===== config.mk =====
export PLATFORM = ihp-sg13g2
export DESIGN_NAME = fetch_unit
export DESIGN_NICKNAME = d
export VERILOG_FILES = /design/src/rtl/fetch_unit.sv
export SDC_FILE = /design/constraint.sdc
export NUM_CORES = 1
export LEC_CHECK = 0
export BUFFER_PORTS_ARGS = -buffer_cell sg13g2_buf_2
export CORE_MARGIN = 17
export CORE_UTILIZATION = 50
export CTS_CLUSTER_DIAMETER = 120
export CTS_CLUSTER_SIZE = 6
export DETAILED_ROUTE_END_ITERATION = 12
export GPL_TIMING_DRIVEN = 0
export PLACE_DENSITY = 0.87
export SYNTH_ARGS = -nofsm -noshare
export SYNTH_HDL_FRONTEND = slang
export SYNTH_SLANG_ARGS = --single-unit

===== constraint.sdc =====
create_clock -name clk -period 1.3 [get_ports clk]
set_input_delay 0.325 -clock clk [delete_from_list [all_inputs] [get_ports clk]]
set_output_delay 0.325 -clock clk [all_outputs]
set_load 0.05 [all_outputs]

===== src/rtl/fetch_unit.sv =====
// Instruction fetch stage: owns the PC, prefetches the word at PC into a one-entry buffer, loads IR on ir_write.
// Latency: data usable the cycle after imem_valid; an ir_write coinciding with imem_valid in REQ bypasses into IR.
// Backpressure: stall rises while ir_write waits on an empty buffer; requests are never aborted once issued.
// Ports: clk/rst (async active-low), clk_en gates ir_write/pc_write, pc_next is the new PC from the ALU,
//        imem_req/imem_addr/imem_rdata/imem_valid form the memory handshake,
//        pc/instr plus decoded fields go to the controller/datapath, misaligned is sticky until reset.
module fetch_unit #(
   parameter logic [31:0] RESET_PC = 32'h0000_0000
) (
   input  logic        clk,
   input  logic        rst,
   input  logic        clk_en,
   input  logic        ir_write,
   input  logic        pc_write,
   input  logic [31:0] pc_next,
   output logic        imem_req,
   output logic [31:0] imem_addr,
   input  logic [31:0] imem_rdata,
   input  logic        imem_valid,
   output logic        stall,
   output logic [31:0] pc,
   output logic [31:0] instr,
   output logic [5:0]  opcode,
   output logic [4:0]  rs,
   output logic [4:0]  rt,
   output logic [4:0]  rd,
   output logic [4:0]  shamt,
   output logic [5:0]  funct,
   output logic        misaligned
);

   typedef enum logic [1:0] {REQ, WAIT_DISCARD, FULL} state_t;

   state_t      state;
   logic [31:0] fetch_buf;
   logic [31:0] req_addr;    // address of a request that pc has already moved past
   logic        accept_ir;
   logic        accept_pc;
   logic        bypass;

   assign accept_ir = clk_en & ir_write;
   assign accept_pc = clk_en & pc_write;
   // Data arriving for the current pc while the buffer is empty can feed IR directly.
   assign bypass    = (state == REQ) & imem_valid;

   // Gated by rst so the request drops the instant reset asserts, without waiting for an edge.
   assign imem_req  = rst & (state != FULL);
   assign imem_addr = (state == WAIT_DISCARD) ? req_addr : pc;
   assign stall     = rst & accept_ir & (state != FULL) & ~bypass;

   assign opcode = instr[31:26];
   assign rs     = instr[25:21];
   assign rt     = instr[20:16];
   assign rd     = instr[15:11];
   assign shamt  = instr[10:6];
   assign funct  = instr[5:0];

   always_ff @(posedge clk or negedge rst) begin
      if (!rst) begin
         state      <= REQ;
         pc         <= RESET_PC;
         instr      <= 32'h0;
         fetch_buf  <= 32'h0;
         req_addr   <= RESET_PC;
         misaligned <= 1'b0;
      end else begin
         if (accept_pc) begin
            pc <= {pc_next[31:2], 2'b00};
            if (pc_next[1:0] != 2'b00) begin
               misaligned <= 1'b1;
            end
         end

         case (state)
            REQ: begin
               if (imem_valid) begin
                  fetch_buf <= imem_rdata;
                  if (accept_ir) begin
                     instr <= imem_rdata;
                  end
                  // A simultaneous pc change makes the captured word stale for the new pc.
                  state <= accept_pc ? REQ : FULL;
               end else if (accept_pc) begin
                  // Keep presenting the old address until memory answers it.
                  req_addr <= pc;
                  state    <= WAIT_DISCARD;
               end
            end
            WAIT_DISCARD: begin
               if (imem_valid) begin
                  state <= REQ;
               end
            end
            FULL: begin
               if (accept_ir) begin
                  instr <= fetch_buf;
               end
               if (accept_pc) begin
                  state <= REQ;
               end
            end
            default: state <= REQ;
         endcase
      end
   end

endmodule


# Yosys cells after proc, flatten, opt, wreduce, memory -nomap -nowiden
# Index checks and enable logic that the tools add are counted.
dict set report word_totals {
  register_bits 127
  wordCells 43
}
dict set report classes {
  n_bitwise 9
  n_reduce_logical 8
  n_mux 11
  eq_ne 9
}
# op count
set op_table {}
lappend op_table {{$mux 32} 4}
lappend op_table {{$pmux 32 s2} 1}
lappend op_table {{$ne 2x2->1 const B} 6}
lappend op_table {{$mux 2} 5}
lappend op_table {{$and 1x1->1} 7}
lappend op_table {{$pmux 2 s3} 1}
lappend op_table {{$reduce_and 3->1} 2}
lappend op_table {{$reduce_and 2->1} 2}
lappend op_table {{$reduce_and 4->1} 1}
lappend op_table {{$reduce_bool 2->1} 2}
lappend op_table {{$ne 3x3->1 const B} 1}
lappend op_table {{$eq 2x1->1 const B} 1}
lappend op_table {{$eq 2x2->1 const B} 1}
lappend op_table {{$logic_not 2->1} 1}
lappend op_table {{$not 1->1} 2}

# Logic depth before layout (Yosys ltp)
# Gate-level depths: netlist of run 1.
dict set report logic_depth {
  ltp_word 4
  ltp_mapped 6
}

# Worst setup path after synthesis of run 1
# OpenSTA, ideal clock, no wires.
dict set report synth_timing {
  path_kind {input port to output port}
  start {input port imem_valid}
  end {output port stall}
  path_stages 3
  arrival_ns 0.940
  slack_ns 0.035
  n_path_buf 0
  required_time_ns 0.975
  path_cell_list {nor2_2 > nor2_1 > nor3_1}
}
dict set report synth_between {
  elab_chain_cells 3
}
# item line_no
set synth_rtl {}
lappend synth_rtl {{start: declaration} 19} ;# input logic imem_valid,
lappend synth_rtl {{$and 1x1->1} 44} ;# assign bypass = (state == REQ) & imem_valid;
lappend synth_rtl {{$not 1->1} 49} ;# assign stall = rst & accept_ir & (state != FULL) & ~bypass;
lappend synth_rtl {{$and 1x1->1} 49}
lappend synth_rtl {{end: declaration} 20} ;# output logic stall,
# No other way between the ends.

# Worst setup path in the final report of run 1
dict set report layout_timing {
  start {register state[1]}
  end {output port imem_addr[16]}
}
dict set report layout_between {
  elab_chain_cells 2
}
# item line_no
set layout_rtl {}
lappend layout_rtl {{start: declaration} 34} ;# state_t state;
lappend layout_rtl {{start signal: assignment} 82} ;# state <= accept_pc ? REQ : FULL;
lappend layout_rtl {{$eq 2x1->1} 48} ;# assign imem_addr = (state == WAIT_DISCARD) ? req_addr : pc;
lappend layout_rtl {{$mux 32} 48}
lappend layout_rtl {{end: declaration} 17} ;# output logic [31:0] imem_addr,
# No other way between the ends.

==> results.tsv, run 1 <==
stage	metric	value	unit
power_and_ir_drop	Clock Power Share	30.9	%
place	Setup WS pre-CTS	-0.514	ns
global_routing	total grt overflow	0	
power_and_ir_drop	Power Total	16.5	mW
finish	fin nets	760	
synthesis	Synth cell types	18	
hold_path	hold crit path type	in2reg	
setup_path	CP Data Required Time	0.98	ns
timing	worst slew pin tran	0.273	ns
cts	CTS Sinks	127	
cts	clock slew at reported path FFs	0.03	ns
synthesis	top cells by count, synth	mux2_1, dfrbpq_1, buf_1	
global_routing	number of antenna violations at the first check in global routing	0	
synthesis	Yosys Warn Count	1	
floorplan	Die ar.	0.0318	mm²
power_and_ir_drop	Worst VDD drop	0.00943	V
synthesis	Syn Inst Count	391	
timing	Max Slew Vio Count	0	
routing	Via-to-Cell Ratio	5.73	
power_and_ir_drop	internal power	12.1	mW
timing	relative slew slack	89.1	%
synthesis	most common cell in the synthesized netlist	mux2_1	
cts	htree depth	5	
run_status	violated checks	fanout limit, setup timing	
routing	WL/cell	33.1	µm
floorplan	Starting Density	51.8	%
global_routing	first-pass GRT wire length	33700	µm
place	DP HPWL	16900	µm
timing	final hold violations	0	
cts	CTS root buf	buf_8	
routing	final wirelength	22800	µm
synthesis	fraction of synthesized area in multiplexers	32.4	%
timing	final worst path period share	115	%
cts	worst skew pair latency	0.36	ns
timing	Final Skew	0.00832	ns
synthesis	Mapped Area	0.0104	mm²
flow_run	Max Cap Viol	0	
setup_path	Arr. time, crit path	1.17	ns
synthesis	Yosys top cell area share	59.6	%
timing	PnR worst setup slack	-0.194	ns
timing	Final Critical Period	1.49	ns
routing	routed vias	3950	
floorplan	Tap Cells	0	
global_routing	vias in the first global route	4420	
synthesis	Compound-Gate Fraction of Synth Area	0.0870	%
routing	DRC	0	
timing	Setup TNS	-5.29	ns
synthesis	top cell type by total area after synthesis	dfrbpq_1	
timing	unrepaired setup endpoints after global routing	yes	
finish	Layout fillers	734	
routing	Metal3 WL post-DR	10200	µm
finish	Layout area overhead	41.9	%
run_status	outcome	finished, violations left	
cts	clock tree buffer depth	3	
power_and_ir_drop	PwrDens	1110	mW/mm²
setup_path	crit path kind	reg2out	
synthesis	post-synthesis xor/xnor area fraction	0	%
finish	Antenna Cells	0	
routing	wl on Metal2	12500	µm
power_and_ir_drop	Reg power frac	43.3	%
synthesis	mean post-synth cell area	26.7	µm²
setup_path	Critical Path Sink Type	output pin	
synthesis	largest cells by area after synthesis	dfrbpq_1, mux2_1, buf_1, buf_8, buf_4	
cts	TritonCTS clock tree	built	
routing	DRT antenna net count	0	
cts	clock buffer count from CTS	49	
routing	DR iter-0 viols	187	
synthesis	Seq cells post-synth	127	
floorplan	row count	37	
synthesis	sequential share of the synthesized area	59.6	%
timing	max-fanout violation count	1	
timing	endpoints failing setup	32	
synthesis	ys flop type	dfrbpq_1	
routing	Metal4 wire length	90	µm
setup_path	FF-to-FF path depth	7	
timing	Fin Hold WS	0.147	ns
routing	drt pass-1 iters	4	
setup_path	CP startpoint kind	register	
floorplan	die height	178	µm
setup_path	crit path max fanout	3	
floorplan	Die W	178	µm
power_and_ir_drop	P_sw	4.38	mW
synthesis	largest family of logic cells by synthesized area	multiplexers	
place	Routability Congestion	0.567	
power_and_ir_drop	Leak Pwr	508	nW
power_and_ir_drop	Switching Fraction	26.6	%
place	PortBufs	196	
power_and_ir_drop	Combinational Power Share	25.7	%
routing	DR top layer	Metal4	
timing	top achievable clock speed	0.669	GHz
floorplan	io pins	201	
global_routing	overall routing resource usage	9.54	%
floorplan	Core Area	0.0201	mm²
synthesis	simple-gate share of the synthesized area	1.53	%
finish	fraction of layout cells with a size suffix above 1	42.8	%
hold_path	Hold Crit Depth	2	
global_routing	largest net degree at the start of global routing	17	
cell usage in the layout, fill, tap and decap left out, drive strengths merged:
master / Yosys / routed
and2: 2 / 2
nand2: 2 / 2
inv: 2 / 3
nor2b: 1 / 1
buf: 58 / 352
o21ai: 1 / 1
nor3: 3 / 3
mux2: 186 / 186
and3: 1 / 1
nand2b: 3 / 3
nor2: 4 / 4
dfrbpq: 127 / 127
tielo: 1 / 4
layout make-up:
| type | instances | area (µm²) | share of cell area (%) |
|---|---|---|---|
| Sequential cell | 127 | 6230 | 42.1 |
| Multi-Input combinational cell | 203 | 3560 | 24.1 |
| Timing Repair Buffer | 246 | 2790 | 18.9 |
| Clock buffer | 49 | 1500 | 10.2 |
| Buffer | 57 | 670 | 4.52 |
| Tie cell | 4 | 29.0 | 0.196 |
| Inverter | 2 | 10.9 | 0.0736 |
| Clock inverter | 1 | 5.44 | 0.0368 |
worst max-delay path, stage by stage (launching register included):
cell	delay, ns
dfrbpq_2	0.18
nand2b_2	0.15
buf_2	0.11
buf_2	0.10
mux2_1	0.16
buf_8	0.10
power by group through the flow:
stage / Sequential (mW) / Combinational, mW / Clock (mW)
floorplan: 7.82 / 2.03 / 0
global placement: 7.12 / 3.85 / 0
detailed placement: 7.15 / 3.94 / 0
CTS: 7.14 / 4.24 / 5.14
global route: 7.23 / 4.41 / 5.33
finish: 7.13 / 4.23 / 5.09
per-layer routing:
layer	up-vias	GRT usage, %
Metal5	-	0
Metal2	1864	23.7
Metal4	0	0
Metal3	30	15.4
Metal1	2056	-
per-stage QoR:
step | cell area (µm²) | std cells | utilization [%]
global placement | 12200 | 590 | 60.7
CTS | 14700 | 687 | 73.2
floorplan | 10500 | 394 | -
global route | 14800 | 689 | 73.5
detailed placement | 12500 | 632 | 62.2
finish | 14800 | 689 | 73.5
what timing repair did:
item	4_1_cts	5_1_grt
hold buffers	0	0
setup endpoints to repair	55	51
resized for setup	90	12
setup buffers	7	3
pin swaps	1	2
registers in the layout (all words and copies together), names as in the netlist:
signal      count
fetch_buf      32
misaligned      1
state           2
instr          32
pc             30
req_addr       30
path summary, 6_finish.rpt:
path                       slack [ns]       start       endpoint
setup / recovery                -0.19    state[1]  imem_addr[16]
hold / removal                   0.15  pc_next[3]          pc[3]
setup reg to reg                 0.13    state[1]       instr[0]
hold reg to reg                  0.29  misaligned     misaligned
max in group asynchronous        0.39         rst         pc[15]
min in group asynchronous        0.37         rst       state[0]
cell families (layout without fill, tap and decap cells):
| kind of cell | count (synthesis) | in the layout |
|---|---|---|
| AOI/OAI and AO/OA | 1 | 1 |
| buffers and inverters | 60 | 355 |
| DFF | 127 | 127 |
| muxes | 186 | 186 |
| other | 1 | 4 |
| and+or+nand+nor | 16 | 16 |
Note: power is estimated with default switching activity, not from simulation.
==> run 2, diff against run 1 <==
--- a/config.mk
+++ b/config.mk
@@ -5,7 +5,7 @@
 export SDC_FILE = /design/constraint.sdc
 export NUM_CORES = 1
 export LEC_CHECK = 0
-export BUFFER_PORTS_ARGS = -buffer_cell sg13g2_buf_2
+export BUFFER_PORTS_ARGS = -buffer_cell sg13g2_buf_4
 export CORE_MARGIN = 17
 export CORE_UTILIZATION = 50
 export CTS_CLUSTER_DIAMETER = 120
==> run 2 against run 1 <==
Compared with the run above: the run still ends with fanout limit, setup timing unresolved; utilization rose by 5.1 points; non-clock buffer count up 3; sequential share of layout area fell by 2.8 points; global-route usage rose by 0.41 points; critical path depth unchanged; total power up 3.0%; clock skew fell by 0.0029 ns; combinational power rose by 10%; routed wire length up 4.7%; largest power group unchanged.
==> results.tsv, run 2 (synthesis results as in run 1) <==
stage	metric	value	unit	change
floorplan	Starting Density	51.8	%	unchanged
setup_path	Critical path origin	state[1]		unchanged
place	DP HPWL	17600	µm	was 16900 µm
finish	fin nets	763		was 760
finish	final core occ	78.6	%	was 73.5%
setup_path	crit path kind	reg2out		unchanged
cts	worst skew pair latency	0.36	ns	about the same
floorplan	die height	178	µm	unchanged
cts	hold-fix buffer count after cts	0		unchanged
cts	TritonCTS clock tree	built		unchanged
finish	Antenna Cells	0		unchanged
floorplan	Die W	178	µm	unchanged
power_and_ir_drop	Leak Pwr	466	nW	was 508 nW
timing	max-fanout violation count	1		unchanged
finish	most common cell after layout, fill and taps aside	mux2_1		unchanged
timing	final hold violations	0		unchanged
timing	endpoints failing setup	32		unchanged
routing	DRT antenna net count	0		unchanged
global_routing	number of antenna violations at the first check in global routing	0		unchanged
routing	final wirelength	23900	µm	was 22800 µm
setup_path	CP Data Required Time	0.98	ns	about the same
place	Post-Place Cell Area	0.0136	mm²	was 0.0125 mm²
global_routing	total grt overflow	0		unchanged
place	PortBufs	196		unchanged
routing	drt pass-1 iters	4		unchanged
power_and_ir_drop	P_sw	4.46	mW	was 4.38 mW
timing	Final Critical Period	1.51	ns	was 1.49 ns
global_routing	vias in the first global route	4493		was 4420
power_and_ir_drop	Combinational Power Share	27.6	%	was 25.7%
floorplan	Die ar.	0.0318	mm²	unchanged
cts	clock buffer count from CTS	49		unchanged
global_routing	largest net degree at the start of global routing	17		unchanged
finish	register area	0.00623	mm²	unchanged
floorplan	row count	37		unchanged
cts	htree depth	5		unchanged
power_and_ir_drop	Clock Power Share	30.1	%	was 30.9%
setup_path	RR Endpoint	instr[29]		was instr[0]
cts	clock slew at reported path FFs	0.02	ns	was 0.03 ns
setup_path	CP startpoint kind	register		unchanged
timing	Final Skew	0.00546	ns	was 0.00832 ns
timing	PnR worst setup slack	-0.209	ns	was -0.194 ns
floorplan	Core Area	0.0201	mm²	unchanged
timing	Max Slew Vio Count	0		unchanged
finish	Layout fillers	689		was 734
global_routing	overall routing resource usage	9.95	%	was 9.54%
floorplan	io pins	201		unchanged
setup_path	Arr. time, crit path	1.18	ns	was 1.17 ns
finish	post-route cell area	0.0158	mm²	was 0.0148 mm²
cts	CTS Sinks	127		unchanged
setup_path	crit path max fanout	8		was 3
hold_path	worst hold start	pc_next[3]		unchanged
power_and_ir_drop	Reg power frac	42.3	%	was 43.3%
floorplan	Tap Cells	0		unchanged
setup_path	Worst Setup EP	imem_addr[20]		was imem_addr[16]
power_and_ir_drop	PwrDens	1070	mW/mm²	was 1110 mW/mm²
setup_path	Critical Path Sink Type	output pin		unchanged
timing	unrepaired setup endpoints after global routing	yes		unchanged
finish	Largest regs	fetch_buf x32, instr x32		unchanged
global_routing	first-pass GRT wire length	35500	µm	was 33700 µm
place	Routability Congestion	0.571		was 0.567
timing	worst slew pin tran	0.273	ns	about the same
setup_path	FF-to-FF setup slack	0.05	ns	was 0.13 ns
flow_run	Max Cap Viol	0		unchanged
cts	CTS root buf	buf_8		unchanged
setup_path	RR Startpoint	state[1]		unchanged
timing	relative slew slack	89.1	%	about the same
finish	area of the multi-input gates	0.00357	mm²	was 0.00356 mm²
timing	top achievable clock speed	0.663	GHz	was 0.669 GHz
finish	leading cell types in the layout, fill and taps excluded	mux2_1, buf_4, dfrbpq_1, buf_8, buf_1		was mux2_1, buf_2, dfrbpq_1, buf_8, buf_1
routing	DR iter-0 viols	124		was 187
routing	routed vias	3973		was 3950
timing	final worst path period share	116	%	was 115%
run_status	violated checks	fanout limit, setup timing		unchanged
run_status	outcome	finished, violations left		unchanged
hold_path	Hold Crit Depth	2		unchanged
finish	Layout area overhead	51.8	%	was 41.9%
power_and_ir_drop	Power Total	16.9	mW	was 16.5 mW
cts	clock tree buffer depth	3		unchanged
routing	DRC	0		unchanged
power_and_ir_drop	Worst VDD drop	0.0123	V	was 0.00943 V
finish	fraction of layout cells with a size suffix above 1	42.9	%	was 42.8%
power_and_ir_drop	Switching Fraction	26.3	%	was 26.6%
hold_path	hold crit path type	in2reg		unchanged
routing	Via-to-Cell Ratio	5.74		was 5.73
power_and_ir_drop	internal power	12.5	mW	was 12.1 mW
setup_path	FF-to-FF path depth	8		was 7
routing	WL/cell	34.5	µm	was 33.1 µm
==> run 2: changes by cell type in the layout (fill, tap and decap cells not counted), sizes merged <==
cell,previous run,this run
buf,352,355
==> run 2: power by group through the flow <==
stage / combinational [mW] / sequential, mW / clock (mW)
3_5_place_dp: 4.44 / 7.18 / 0
6_report: 4.67 / 7.17 / 5.11
4_1_cts: 4.62 / 7.17 / 5.13
5_1_grt: 4.86 / 7.28 / 5.34
2_1_floorplan: 2.03 / 7.82 / 0
3_3_place_gp: 4.34 / 7.14 / 0
==> run 2: worst min path at each step <==
| stage | slack (ns) | end |
|---|---|---|
| CTS | 0.14 | pc[19] |
| detailed placement | 0.28 | misaligned |
| global route | 0.13 | pc[19] |
| global placement | 0.28 | misaligned |
| floorplan | 0.30 | req_addr[10] |
| finish | 0.16 | pc[3] |
==> run 2: layout make-up <==
class                      instances  share of cell area, %
clock inverter                     1                 0.0344
multi-input combinational        203                   22.5
timing repair buffer             249                   24.0
tie                                4                  0.183
inverter                           2                 0.0688
clock buffer                      49                   9.50
sequential                       127                   39.3
buffer                            57                   4.41
==> run 2: repair_timing <==
action | 4_1_cts | 5_1_grt
resized for setup | 50 | 32
setup buffers | 5 | 8
pin swaps | 1 | 2
setup endpoints to repair | 39 | 48
==> run 2: metrics by stage <==
step           hold slack (ns)  worst slack, ns  setup TNS [ns]  std cells
2_1_floorplan            0.299           0.0346               0        394
3_3_place_gp             0.279           -0.440           -8.73        590
3_5_place_dp             0.279           -0.574          -13.49        631
4_1_cts                  0.142           -0.269           -7.51        685
5_1_grt                  0.132           -0.274           -7.83        692
6_report                 0.159           -0.209           -5.85        692
==> run 2: worst max-delay path: stages (launching register included) <==
cell,delay (ns)
dfrbpq_2,0.18
nand2b_2,0.18
buf_8,0.12
buf_16,0.08
mux2_1,0.16
buf_8,0.10
==> run 2: metal layers <==
metal	track usage (%)	up-vias	routed length [µm]
Metal5	0	-	0
Metal4	0	0	132
Metal3	15.2	18	10300
Metal2	25.7	1897	13500
Metal1	-	2058	-
==> run 3, diff against run 2 <==
--- a/config.mk
+++ b/config.mk
@@ -5,7 +5,7 @@
 export SDC_FILE = /design/constraint.sdc
 export NUM_CORES = 1
 export LEC_CHECK = 0
-export BUFFER_PORTS_ARGS = -buffer_cell sg13g2_buf_4
+export BUFFER_PORTS_ARGS = -buffer_cell sg13g2_buf_1
 export CORE_MARGIN = 17
 export CORE_UTILIZATION = 50
 export CTS_CLUSTER_DIAMETER = 120
==> run 3 against run 2 <==
Compared with the run above: the flow still finishes with violations (fanout limit, setup timing); critical path depth rose by 1; count of clock-buffer cells in the layout did not move; global-route usage fell by 0.32 points; clock power barely moved.
==> results.tsv, run 3 (synthesis results as in run 1) <==
stage	metric	value	unit	change
finish	leading cell types in the layout, fill and taps excluded	buf_1, mux2_1, dfrbpq_1, buf_8, buf_16		was mux2_1, buf_4, dfrbpq_1, buf_8, buf_1
power_and_ir_drop	Leak Pwr	509	nW	was 466 nW
setup_path	Critical Path, Cell by Cell	nand2b_1 > buf_8 > buf_8 > buf_16 > mux2_1 > buf_8		was nand2b_2 > buf_8 > buf_16 > mux2_1 > buf_8
floorplan	Tap Cells	0		unchanged
place	PortBufs	196		unchanged
timing	PnR worst setup slack	-0.207	ns	was -0.209 ns
finish	final core occ	72.3	%	was 78.6%
floorplan	io pins	201		unchanged
global_routing	largest net degree at the start of global routing	17		unchanged
power_and_ir_drop	Worst VDD drop	0.0113	V	was 0.0123 V
global_routing	first-pass GRT wire length	34300	µm	was 35500 µm
setup_path	CP Data Required Time	0.98	ns	about the same
setup_path	Arr. time, crit path	1.18	ns	about the same
cts	CTS Sinks	127		unchanged
floorplan	Die W	178	µm	unchanged
timing	endpoints failing setup	31		was 32
global_routing	total grt overflow	0		unchanged
cts	htree depth	5		unchanged
setup_path	biggest cell delay along the critical path	0.19	ns	was 0.18 ns
setup_path	crit path max fanout	8		unchanged
cts	clock slew at reported path FFs	0.02	ns	about the same
run_status	outcome	finished, violations left		unchanged
timing	Final Skew	0.0111	ns	was 0.00546 ns
finish	Layout Cells excl Fill	686		was 692
setup_path	CP startpoint kind	register		unchanged
routing	WL/cell	33.3	µm	was 34.5 µm
cts	hold-fix buffer count after cts	0		unchanged
routing	DRC	0		unchanged
timing	Setup TNS	-5.45	ns	was -5.85 ns
timing	Fin Hold WS	0.151	ns	was 0.159 ns
cts	clock tree buffer depth	3		unchanged
setup_path	most used cell, CP	buf_8		unchanged
timing	worst slew pin tran	0.315	ns	was 0.273 ns
routing	DR iter-0 viols	141		was 124
place	Post-Place Cell Area	0.0122	mm²	was 0.0136 mm²
finish	fin nets	757		was 763
finish	Layout area overhead	39.6	%	was 51.8%
power_and_ir_drop	PwrDens	1120	mW/mm²	was 1070 mW/mm²
timing	Final Critical Period	1.51	ns	about the same
floorplan	Core Area	0.0201	mm²	unchanged
cts	clock buffer count from CTS	49		unchanged
routing	drt pass-1 iters	4		unchanged
timing	Max Slew Vio Count	0		unchanged
timing	unrepaired setup endpoints after global routing	yes		unchanged
timing	final worst path period share	116	%	about the same
finish	most common cell after layout, fill and taps aside	buf_1		was mux2_1
floorplan	Starting Density	51.8	%	unchanged
finish	register area	0.00623	mm²	unchanged
finish	post-route cell area	0.0146	mm²	was 0.0158 mm²
timing	relative slew slack	87.4	%	was 89.1%
routing	Via-to-Cell Ratio	5.76		was 5.74
place	Routability Congestion	0.564		was 0.571
setup_path	Slowest cell on crit path	dfrbpq_2		unchanged
hold_path	hold crit path type	in2reg		unchanged
place	DP HPWL	16700	µm	was 17600 µm
routing	DRT antenna net count	0		unchanged
global_routing	overall routing resource usage	9.63	%	was 9.95%
routing	final wirelength	22800	µm	was 23900 µm
global_routing	number of antenna violations at the first check in global routing	0		unchanged
power_and_ir_drop	Power Total	16.2	mW	was 16.9 mW
timing	max-fanout violation count	1		unchanged
floorplan	Die ar.	0.0318	mm²	unchanged
finish	fraction of layout cells with a size suffix above 1	19.0	%	was 42.9%
setup_path	crit path kind	reg2out		unchanged
floorplan	row count	37		unchanged
finish	Layout fillers	786		was 689
flow_run	Max Cap Viol	0		unchanged
routing	routed vias	3953		was 3973
cts	TritonCTS clock tree	built		unchanged
place	Placed Instances	630		was 631
cts	worst skew pair latency	0.37	ns	was 0.36 ns
finish	area of the multi-input gates	0.00355	mm²	was 0.00357 mm²
setup_path	Critical Path Sink Type	output pin		unchanged
cts	CTS root buf	buf_8		unchanged
global_routing	vias in the first global route	4477		was 4493
timing	final hold violations	0		unchanged
floorplan	die height	178	µm	unchanged
finish	Antenna Cells	0		unchanged
place	Setup WS pre-CTS	-0.626	ns	was -0.574 ns
finish	Largest regs	fetch_buf x32, instr x32		unchanged
run_status	violated checks	fanout limit, setup timing		unchanged
timing	top achievable clock speed	0.664	GHz	was 0.663 GHz
==> run 3: cell types whose count changed in the layout (fill, tap and decap cells not counted), moves of 2 or more <==
cell      change
buf_4       -161
nand2b_1      +2
nand2b_2      -2
buf_1       +158
buf_8         -5
==> run 3: critical path: cells and delay by family (launching register included) <==
kind | cells | cell delay [ns]
multiplexers | 1 | 0.16
flip-flops | 1 | 0.19
AND/OR/NAND/NOR | 1 | 0.11
buffers and inverters | 4 | 0.36
==> run 3: per-layer routing <==
| metal | vias to the layer above | track usage [%] | routed length (µm) |
|---|---|---|---|
| Metal1 | 2050 | - | - |
| Metal2 | 1885 | 24.3 | 12700 |
| Metal3 | 18 | 15.2 | 10000 |
| Metal4 | 0 | 0.0847 | 113 |
| Metal5 | - | 0 | 0 |
==> run 3: layout make-up <==
class                   instances  area share, %
repair buffers                243           17.3
multi-input cells             203           24.4
plain buffers                  57           4.95
tie cells                       4          0.199
inverters                       2         0.0747
clock buffers                  49           10.3
clock inverters                 1         0.0374
flip-flops and latches        127           42.7
==> run 3: path summary, 6_finish.rpt <==
check	startpoint	to	slack (ns)	depth (start not counted)
max in group asynchronous	rst	pc[22]	0.45	4
min in group asynchronous	rst	pc[26]	0.26	2
worst max register to register	state[1]	instr[25]	0.10	8
worst min register to register	misaligned	misaligned	0.29	1
worst min-delay path	pc_next[3]	pc[3]	0.15	2
worst max-delay path	state[1]	imem_addr[21]	-0.21	6
==> run 3: report_power, final <==
part / total, mW / switching (mW) / internal (mW)
clock: 5.08 / 1.44 / 3.64
combinational: 4.02 / 2.46 / 1.56
sequential: 7.14 / 0.474 / 6.67
total: 16.2 / 4.37 / 11.9
==> run 3: timing repair <==
| action | in CTS | in global routing |
|---|---|---|
| setup buffers | 3 | 5 |
| pin swaps | 2 | 1 |
| gates resized for setup | 137 | 7 |
| setup endpoints to repair | 32 | 40 |
